## config.mk

```make
export PLATFORM = ihp-sg13g2
export DESIGN_NAME = vga_cell_timing
export DESIGN_NICKNAME = d
export VERILOG_FILES = /design/src/rtl/vga_cell_timing.sv
export SDC_FILE = /design/constraint.sdc
export NUM_CORES = 1
export LEC_CHECK = 0
export BUFFER_PORTS_ARGS = -buffer_cell sg13g2_buf_4
export CORE_MARGIN = 20
export CORE_UTILIZATION = 50
export CTS_BUF_LIST = sg13g2_buf_8 sg13g2_buf_16
export DETAILED_ROUTE_END_ITERATION = 6
export PLACE_DENSITY = 0.79
export REMOVE_ABC_BUFFERS = 1
export SYNTH_ARGS = -nofsm -noshare
export SYNTH_HDL_FRONTEND = slang
export SYNTH_SLANG_ARGS = --single-unit
```

## constraint.sdc

```tcl
create_clock -name CLK_IN -period 2.05 [get_ports CLK_IN]
set_input_delay 0.5125 -clock CLK_IN [delete_from_list [all_inputs] [get_ports CLK_IN]]
set_output_delay 0.5125 -clock CLK_IN [all_outputs]
set_load 0.02 [all_outputs]
```

## src/rtl/vga_cell_timing.sv

```systemverilog
// VGA raster timing with incremental character/tile cell coordinates and a
// programmable delay line that aligns sync/blank/RGB with the drawer latency.
module vga_cell_timing #(
  parameter int H_ACTIVE  = 640,
  parameter int H_FP      = 16,
  parameter int H_SYNC    = 96,
  parameter int H_BP      = 48,
  parameter int V_ACTIVE  = 480,
  parameter int V_FP      = 10,
  parameter int V_SYNC    = 2,
  parameter int V_BP      = 33,
  parameter int HSYNC_POL = 0,
  parameter int VSYNC_POL = 0,
  parameter int PIPE_DLY  = 2,
  parameter int CELL_W    = 8,
  parameter int CELL_H    = 8,
  parameter int GRID_X0   = 66,
  parameter int GRID_Y0   = 128,
  parameter int GRID_COLS = 52,
  parameter int GRID_ROWS = 40,
  parameter int COLOR_W   = 8,
  localparam int CW  = (GRID_COLS > 1) ? $clog2(GRID_COLS) : 1,
  localparam int RW  = (GRID_ROWS > 1) ? $clog2(GRID_ROWS) : 1,
  localparam int IW  = (GRID_COLS * GRID_ROWS > 1) ? $clog2(GRID_COLS * GRID_ROWS) : 1,
  localparam int SXW = (CELL_W > 1) ? $clog2(CELL_W) : 1,
  localparam int SYW = (CELL_H > 1) ? $clog2(CELL_H) : 1
) (
  input  logic               CLK_IN,
  input  logic               RST,
  input  logic               PIX_EN,
  input  logic [COLOR_W-1:0] RGB_IN_R,
  input  logic [COLOR_W-1:0] RGB_IN_G,
  input  logic [COLOR_W-1:0] RGB_IN_B,
  output logic [9:0]         counterX,
  output logic [9:0]         counterY,
  output logic               in_grid,
  output logic [CW-1:0]      cell_col,
  output logic [RW-1:0]      cell_row,
  output logic [IW-1:0]      cell_idx,
  output logic [SXW-1:0]     sub_x,
  output logic [SYW-1:0]     sub_y,
  output logic               line_start,
  output logic               frame_start,
  output logic               o_hsync,
  output logic               o_vsync,
  output logic               BLANK,
  output logic               SYNC,
  output logic [COLOR_W-1:0] R,
  output logic [COLOR_W-1:0] G,
  output logic [COLOR_W-1:0] B
);

  localparam int H_TOTAL = H_ACTIVE + H_FP + H_SYNC + H_BP;
  localparam int V_TOTAL = V_ACTIVE + V_FP + V_SYNC + V_BP;
  localparam int GX1     = GRID_X0 + GRID_COLS * CELL_W;
  localparam int GY1     = GRID_Y0 + GRID_ROWS * CELL_H;

  localparam logic [9:0] H_LAST = 10'(H_TOTAL - 1);
  localparam logic [9:0] V_LAST = 10'(V_TOTAL - 1);
  localparam logic [9:0] HA     = 10'(H_ACTIVE);
  localparam logic [9:0] VA     = 10'(V_ACTIVE);
  localparam logic [9:0] HS0    = 10'(H_ACTIVE + H_FP);
  localparam logic [9:0] HS1    = 10'(H_ACTIVE + H_FP + H_SYNC);
  localparam logic [9:0] VS0    = 10'(V_ACTIVE + V_FP);
  localparam logic [9:0] VS1    = 10'(V_ACTIVE + V_FP + V_SYNC);
  localparam logic [9:0] GX0_C  = 10'(GRID_X0);
  localparam logic [9:0] GX1_C  = 10'(GX1);
  localparam logic [9:0] GY0_C  = 10'(GRID_Y0);
  localparam logic [9:0] GY1_C  = 10'(GY1);
  localparam logic [SXW-1:0] SX_LAST = SXW'(CELL_W - 1);
  localparam logic [SYW-1:0] SY_LAST = SYW'(CELL_H - 1);
  localparam logic [IW-1:0]  COLS_C  = IW'(GRID_COLS);
  localparam logic HPOL = (HSYNC_POL != 0);
  localparam logic VPOL = (VSYNC_POL != 0);

  generate
    if (PIPE_DLY < 1) begin : g_chk_dly
      $error("vga_cell_timing: PIPE_DLY must be at least 1");
    end
    if (GX1 > H_ACTIVE || GY1 > V_ACTIVE) begin : g_chk_grid
      $error("vga_cell_timing: cell grid exceeds the active area");
    end
    if (H_TOTAL > 1024 || V_TOTAL > 1024) begin : g_chk_tot
      $error("vga_cell_timing: totals exceed the 10-bit counters");
    end
  endgenerate

  // run_reg makes the first enabled edge after reset land on (0,0) as a real frame start
  logic           run_reg;
  logic [9:0]     x_next, y_next;
  logic [SXW-1:0] sx_reg, sx_next;
  logic [CW-1:0]  col_reg, col_next;
  logic [SYW-1:0] sy_reg, sy_next;
  logic [RW-1:0]  row_reg, row_next;
  logic [IW-1:0]  base_reg, base_next;
  logic           grid_next;
  logic           active, hs, vs;

  logic [PIPE_DLY-1:0] act_q, hs_q, vs_q;
  logic [PIPE_DLY:0]   act_c, hs_c, vs_c;

  always_comb begin
    x_next    = counterX;
    y_next    = counterY;
    sx_next   = sx_reg;
    col_next  = col_reg;
    sy_next   = sy_reg;
    row_next  = row_reg;
    base_next = base_reg;

    if (!run_reg) begin
      x_next = 10'd0;
      y_next = 10'd0;
    end else if (counterX == H_LAST) begin
      x_next = 10'd0;
      y_next = (counterY == V_LAST) ? 10'd0 : counterY + 10'd1;
    end else begin
      x_next = counterX + 10'd1;
    end

    // Cell counters run freely and restart at the grid origin; outputs mask them outside
    if (x_next == GX0_C) begin
      sx_next  = '0;
      col_next = '0;
    end else if (sx_reg == SX_LAST) begin
      sx_next  = '0;
      col_next = col_reg + CW'(1);
    end else begin
      sx_next = sx_reg + SXW'(1);
    end

    if (x_next == 10'd0) begin
      if (y_next == GY0_C) begin
        sy_next   = '0;
        row_next  = '0;
        base_next = '0;
      end else if (sy_reg == SY_LAST) begin
        sy_next   = '0;
        row_next  = row_reg + RW'(1);
        base_next = base_reg + COLS_C;
      end else begin
        sy_next = sy_reg + SYW'(1);
      end
    end

    grid_next = (x_next >= GX0_C) && (x_next < GX1_C) &&
                (y_next >= GY0_C) && (y_next < GY1_C);
  end

  assign active = run_reg && (counterX < HA) && (counterY < VA);
  assign hs     = run_reg && (counterX >= HS0) && (counterX < HS1);
  assign vs     = run_reg && (counterY >= VS0) && (counterY < VS1);

  assign act_c = {act_q, active};
  assign hs_c  = {hs_q, hs};
  assign vs_c  = {vs_q, vs};

  always_ff @(posedge CLK_IN or negedge RST) begin
    if (!RST) begin
      run_reg     <= 1'b0;
      counterX    <= '0;
      counterY    <= '0;
      sx_reg      <= '0;
      col_reg     <= '0;
      sy_reg      <= '0;
      row_reg     <= '0;
      base_reg    <= '0;
      in_grid     <= 1'b0;
      cell_col    <= '0;
      cell_row    <= '0;
      cell_idx    <= '0;
      sub_x       <= '0;
      sub_y       <= '0;
      line_start  <= 1'b0;
      frame_start <= 1'b0;
      act_q       <= '0;
      hs_q        <= '0;
      vs_q        <= '0;
      R           <= '0;
      G           <= '0;
      B           <= '0;
    end else if (PIX_EN) begin
      run_reg     <= 1'b1;
      counterX    <= x_next;
      counterY    <= y_next;
      sx_reg      <= sx_next;
      col_reg     <= col_next;
      sy_reg      <= sy_next;
      row_reg     <= row_next;
      base_reg    <= base_next;
      in_grid     <= grid_next;
      cell_col    <= grid_next ? col_next : '0;
      cell_row    <= grid_next ? row_next : '0;
      cell_idx    <= grid_next ? (base_next + IW'(col_next)) : '0;
      sub_x       <= grid_next ? sx_next : '0;
      sub_y       <= grid_next ? sy_next : '0;
      line_start  <= (x_next == 10'd0);
      frame_start <= (x_next == 10'd0) && (y_next == 10'd0);
      act_q       <= act_c[PIPE_DLY-1:0];
      hs_q        <= hs_c[PIPE_DLY-1:0];
      vs_q        <= vs_c[PIPE_DLY-1:0];
      // Colour is captured one stage early so it lands with BLANK
      if (act_c[PIPE_DLY-1]) begin
        R <= RGB_IN_R;
        G <= RGB_IN_G;
        B <= RGB_IN_B;
      end else begin
        R <= '0;
        G <= '0;
        B <= '0;
      end
    end
  end

  assign o_hsync = hs_q[PIPE_DLY-1] ? HPOL : ~HPOL;
  assign o_vsync = vs_q[PIPE_DLY-1] ? VPOL : ~VPOL;
  assign BLANK   = act_q[PIPE_DLY-1];
  assign SYNC    = 1'b0;

endmodule

```

==> results of run 1 <==
==> worst min-delay path: cells and delay by family (launching register included) <==
kind | cells | cell delay, ns
DFF | 1 | 0.17
buffers and inverters | 1 | 0.03
AOI/OAI and AO/OA | 1 | 0.05
==> per-layer routing <==
layer	vias up	track usage [%]
Metal5	-	0
Metal3	175	13.42
Metal4	0	0
Metal1	3264	-
Metal2	2880	23.00
==> per-stage QoR <==
| stage | setup slack, ns | power (mW) | hold slack, ns |
|---|---|---|---|
| after detailed placement | 0.03585 | 4.209 | 0.2829 |
| after CTS | 0.001544 | 7.469 | 0.2789 |
| final | 0.1075 | 7.455 | 0.2859 |
| after global placement | 0.1056 | 4.193 | 0.2779 |
| after global routing | -0.02978 | 7.697 | 0.2963 |
| after floorplan | -0.6380 | 3.802 | 0.2640 |
==> logic make-up after synthesis <==
family / after synthesis / synth area share (%)
AOI/OAI and AO/OA: 196 / 16.65
and+or+nand+nor: 297 / 22.64
xor gates and xnor gates: 30 / 3.672
other: 1 / 0.06119
muxes: 10 / 1.530
DFF: 114 / 47.09
buffers and inverters: 148 / 8.353
==> cell usage in the layout (no fill, tap or decap), types with 21 or more instances in the layout <==
cell type	count
a21o_1	34
a21oi_1	23
a22oi_1	21
buf_1	120
buf_4	109
buf_8	36
dfrbpq_1	114
inv_1	89
nand2_1	63
nand3_1	64
nor2_1	41
nor3_1	26
o21ai_1	111
xnor2_1	21
==> final timing paths <==
| path | startpoint | to | slack (ns) | cells after the start |
|---|---|---|---|---|
| setup / recovery | counterY[6] | cell_idx[10] | 0.11 | 11 |
| hold / removal | vs_q[0] | vs_q[0] | 0.29 | 2 |
| setup reg to reg | counterY[6] | cell_idx[10] | 0.11 | 11 |
| hold reg to reg | vs_q[0] | vs_q[0] | 0.29 | 2 |
| max in group asynchronous | RST | counterX[3] | 1.13 | 3 |
| min in group asynchronous | RST | col_reg[4] | 0.54 | 2 |
==> layout make-up <==
type                       count  area, um2
fill                        1154       7688
sequential                   114       5585
multi-input combinational    533       5333
timing repair buffer         243       2624
clock buffer                  49       1504
inverter                      75      408.2
clock inverter                14      76.20
tie                            1      7.258
==> power by group through the flow <==
| stage | clock network (mW) | logic (mW) | registers, mW |
|---|---|---|---|
| detailed placement | 0 | 0.888 | 3.32 |
| floorplan | 0 | 0.384 | 3.42 |
| global placement | 0 | 0.879 | 3.31 |
| global route | 3.39 | 0.992 | 3.31 |
| finish | 3.24 | 0.909 | 3.30 |
| CTS | 3.28 | 0.894 | 3.30 |
==> repair_timing <==
action / CTS / global route
hold buffers: 0 / 0
endpoints found under the setup margin: 1 / 34
setup buffers: 1 / 13
cloned: 0 / 0
gates resized for setup: 0 / 15
pin swaps: 2 / 18
==> impl_metrics.py, run 1 <==
metrics = {
    "worst_setup_path": {
        "required_ns": 2.28,
        "worst_path_max_delay_cell": "nand4_1",
        "setup.worst_path.end_class": "flop",
        "worst_path_largest_cell_delay_ns": 0.27,
        "path_buf_inv": 1,
        "critical_path.top_delay_family": "simple AND/OR/NAND/NOR gates",
        "critical_path_class": "flop to flop",
        "cp.arrival_ns": 2.17,
        "crit_top_cell": "nor3_2",
        "startpoint_type": "flop",
        "crit_chain": "nor3_1, nand4_1, nor3_2, nand2b_1, a22oi_1, nor3_2, buf_2, nor4_1, a221oi_1, xnor2_1, o21ai_1",
        "worstPathMaxFanout": 3,
    },
    "synthesis": {
        "yosysTopAreaCell": "dfrbpq_1",
        "syn_inst": 796,
        "yosys.area.top_type_share_pct": 47.09,
        "synth.most_common_cell": "dfrbpq_1",
        "synth.avg_cell_area_um2": 14.90,
        "ys_seq_area_share_pct": 47.09,
        "synthTopCellsByArea": "dfrbpq_1 (47%), o21ai_1 (8.5%), nand3_1 (4.9%)",
        "synth_flop_cell": "dfrbpq_1",
        "syn_area_um2": 11860,
        "yosys_warnings": 1,
        "synthTopCellsByCount": "dfrbpq_1 (114), o21ai_1 (111), inv_1 (75)",
        "synth_seq_cells": 114,
        "ys_types": 34,
    },
    "floorplan": {
        "core_um2": 23220,
        "die_w_um": 194.0,
        "fp.dieH_um": 194.0,
        "nWellTaps": 0,
        "dieArea_um2": 37640,
        "initial_utilization_pct": 51.07,
        "core.rowCount": 40,
        "io_pins": 108,
    },
    "power_and_ir_drop": {
        "swShare_pct": 20.35,
        "pwr-share-seq_pct": 44.3,
        "cellLeakagePower_nw": 596.2,
        "switching_power_mw": 1.517,
        "pwr-share-comb_pct": 12.2,
        "ir_drop_mv": 20.74,
        "p_clk_share_pct": 43.5,
        "internal-power_mw": 5.937,
        "powerDensity_nw_per_um2": 479.8,
    },
    "drt": {
        "wl_metal4_um": 1009,
        "wl_metal2_um": 13740,
        "via_count": 6319,
        "drt_first_pass_iters": 5,
        "wl_metal3_um": 10510,
        "drc": 0,
        "vias_per_cell": 6.141,
        "wire_per_inst_um": 24.54,
        "drt_wl_total_um": 25250,
        "ant_nets": 0,
        "dr.first_iter.drc_count": 363,
        "routed.top_layer": "Metal4",
    },
    "status": {
        "status": "finished with violations",
        "violations": "fanout limit",
    },
    "global_routing": {
        "grt_pass1_wl_um": 39040,
        "grt_use_total_pct": 8.840,
        "antenna_found_initial": 0,
        "grt_max_degree": 17,
        "grt_pass1_vias": 6260,
        "overflow": 0,
    },
    "timing": {
        "relSlewSlack_pct": 89.55,
        "finalSetupViolCount": 0,
        "finalMaxSlewViolations": 0,
        "fmax_mhz": 514.8,
        "period_share_pct": 94.76,
        "finClkSkew_ns": 0.007181,
        "tns_ns": 0,
        "drv_fanout": 1,
        "worst_pin_slew_ns": 0.2620,
        "period_needed_ns": 1.942,
        "hold_violations": 0,
    },
    "clock_network": {
        "clk_path_buf_depth": 3,
        "clock_latency_ns": 0.36,
        "h-tree-depth": 5,
        "cts_sinks": 114,
        "clockRootBuffer": "buf_8",
        "cts_tree": "built",
        "clk_pin_slew_ns": 0.03,
        "cts_buffers": 49,
    },
    "layout": {
        "area_delta_synth_final_pct": 30.99,
        "nNetsFinal": 1044,
        "fin_cells": 1029,
        "drive_gt1_share_pct": 18.37,
        "final_area_um2": 15540,
        "post-route-util_pct": 66.90,
        "diodes": 0,
    },
    "place": {
        "place_inst": 952,
        "routabilityCongestion": 0.4913,
        "placed_cell_area_um2": 13760,
        "dp_hpwl_um": 18670,
        "port_buffers": 106,
    },
    "flow_run": {
        "drv_cap": 0,
    },
    "hold_path": {
        "hp-class": "flop to flop",
    },
}
No activity file was read; power rests on OpenSTA's default activity.
==> inputs of run 2 (changes only) <==
- RECOVER_POWER: default -> 50
==> run 2 against run 1 <==
  * The run still ends with fanout limit unresolved
  * Hold slack did not move
  * Final area down 0.27%
  * Final cell count unchanged
  * Maximum frequency is 0.33% higher
  * Critical path depth unchanged
  * Clock skew down 0.0016 ns
  * Sequential share of layout area rose by 0.097 points
  * Sequential cell count is the same
  * Count of clock-buffer cells in the layout unchanged
  * Sequential power is essentially flat
  * Highest routed layer unchanged
==> impl_metrics.py, run 2 (same netlist as run 1, synthesis figures left out) <==
metrics = {
    "hold_path": {
        "hp-class": "flop to flop",
        "hold_path_depth": 2,
        "hp-start": "vs_q[0]",
        "hold_path_end": "vs_q[0]",
    },
    "place": {
        "port_buffers": 106,
        "placed_cell_area_um2": 13760,
        "dp_hpwl_um": 18670,
        "pre_cts_ws_ns": 0.03585,
        "routabilityCongestion": 0.4913,
    },
    "global_routing": {
        "overflow": 0,
        "grt_pass1_vias": 6260,
        "grt_pass1_wl_um": 39040,
        "antenna_found_initial": 0,
        "grt_max_degree": 17,
        "grt_use_total_pct": 8.840,
    },
    "timing": {
        "fmax_mhz": 516.5,
        "finClkSkew_ns": 0.005537,
        "tns_ns": 0,
        "worst_pin_slew_ns": 0.2620,
        "period_needed_ns": 1.936,
        "finalMaxSlewViolations": 0,
        "period_share_pct": 94.44,
        "fin_ws_ns": 0.1140,
        "finalSetupViolCount": 0,
        "hold_violations": 0,
        "relSlewSlack_pct": 89.55,
        "drv_fanout": 1,
        "hold_slack_ns": 0.2859,
    },
    "worst_setup_path": {
        "crit_chain": "nor3_1, nand4_1, nor3_2, nand2b_1, a22oi_1, nor3_2, buf_2, nor4_1, a221oi_1, xnor2_1, o21ai_1",
        "setup.worst_path.end_class": "flop",
        "startpoint_type": "flop",
        "r2r_slack_ns": 0.11,
        "worstPathMaxFanout": 3,
        "worst_path_max_delay_cell": "nand4_1",
        "rr_worst_depth": 11,
        "r2r_start": "counterY[6]",
        "cp.arrival_ns": 2.17,
        "worst_path_largest_cell_delay_ns": 0.27,
        "crit_top_cell": "nor3_2",
        "critical_path_class": "flop to flop",
        "worstReg2RegEnd": "cell_idx[10]",
        "required_ns": 2.28,
    },
    "layout": {
        "final_area_um2": 15500,
        "multi_input_area_um2": 5333,
        "seqCellArea_um2": 5585,
        "nNetsFinal": 1044,
        "layout_commonest_cell": "buf_1",
        "drive_gt1_share_pct": 17.59,
        "final_cell_mix": "buf_1 (128), dfrbpq_1 (114), o21ai_1 (111)",
        "diodes": 0,
        "fillCellCount": 1158,
        "area_delta_synth_final_pct": 30.64,
    },
    "floorplan": {
        "core.rowCount": 40,
        "io_pins": 108,
        "dieArea_um2": 37640,
        "fp.dieH_um": 194.0,
        "core_um2": 23220,
        "initial_utilization_pct": 51.07,
        "die_w_um": 194.0,
        "nWellTaps": 0,
    },
    "clock_network": {
        "hold_buffers": 0,
        "clock_latency_ns": 0.36,
        "clk_path_buf_depth": 3,
        "clockRootBuffer": "buf_8",
        "clk_pin_slew_ns": 0.03,
        "h-tree-depth": 5,
        "cts_buffers": 49,
        "cts_sinks": 114,
        "cts_tree": "built",
    },
    "status": {
        "status": "finished with violations",
        "violations": "fanout limit",
    },
    "drt": {
        "wl_metal4_um": 1033,
        "drt_wl_total_um": 25200,
        "ant_nets": 0,
        "dr.first_iter.drc_count": 412,
        "wire_per_inst_um": 24.49,
        "wl_metal3_um": 10500,
        "wl_metal2_um": 13660,
        "vias_per_cell": 6.158,
        "drc": 0,
        "drt_first_pass_iters": 5,
        "via_count": 6337,
    },
    "flow_run": {
        "drv_cap": 0,
    },
    "power_and_ir_drop": {
        "ir_drop_mv": 20.75,
        "cellLeakagePower_nw": 597.1,
        "powerDensity_nw_per_um2": 480.7,
    },
}
==> run 2: layer usage <==
layer / global-route usage (%) / vias up / share of wire [%]
Metal1: - / 3267 / -
Metal2: 23.00 / 2877 / 54
Metal3: 13.42 / 193 / 42
Metal4: 0 / 0 / 4.1
Metal5: 0 / - / 0
==> run 2: worst max-delay path by stage <==
stage | cells past startpoint | from | endpoint
2_1_floorplan | 10 | counterX[0] | sub_x[0]
3_3_place_gp | 10 | col_reg[0] | cell_idx[10]
3_5_place_dp | 10 | counterX[3] | cell_idx[11]
4_1_cts | 13 | counterX[3] | base_reg[8]
5_1_grt | 13 | counterX[3] | sub_y[1]
6_report | 11 | counterY[6] | cell_idx[10]
==> run 2: layout make-up <==
| type | count | area share [%] |
|---|---|---|
| clock buffers | 49 | 9.707 |
| clock inverters | 14 | 0.4918 |
| inverters | 75 | 2.635 |
| multi-input cells | 533 | 34.41 |
| flip-flops and latches | 114 | 36.04 |
| tie cells | 1 | 0.04684 |
| repair buffers | 243 | 16.66 |
==> run 2: through the flow <==
step	power, mW	std cells	utilization [%]
after detailed placement	4.209	952	59.23
final	7.449	1029	66.72
after floorplan	3.802	723	-
after CTS	7.469	1016	66.07
after global placement	4.193	952	59.23
after global routing	7.695	1029	66.72
==> run 2: report_power, final <==
part           switching, mW  total (mW)  internal [mW]
logic                  0.514       0.907          0.392
clock network          0.912        3.24           2.33
registers             0.0873        3.30           3.21
total                   1.51        7.45           5.93
==> run 2: worst max-delay path, delay by kind of cell (launching register included) <==
kind            cells  cell delay, ns
simple gates        6            0.97
compound gates      3            0.41
flops               1            0.17
xor+xnor            1            0.15
buf+inv             1            0.14
==> run 2: what timing repair did <==
action	CTS	global route
setup endpoints to repair	1	34
gates resized for setup	0	15
pin swaps	2	18
setup buffers	1	13
hold endpoints to repair	0	0
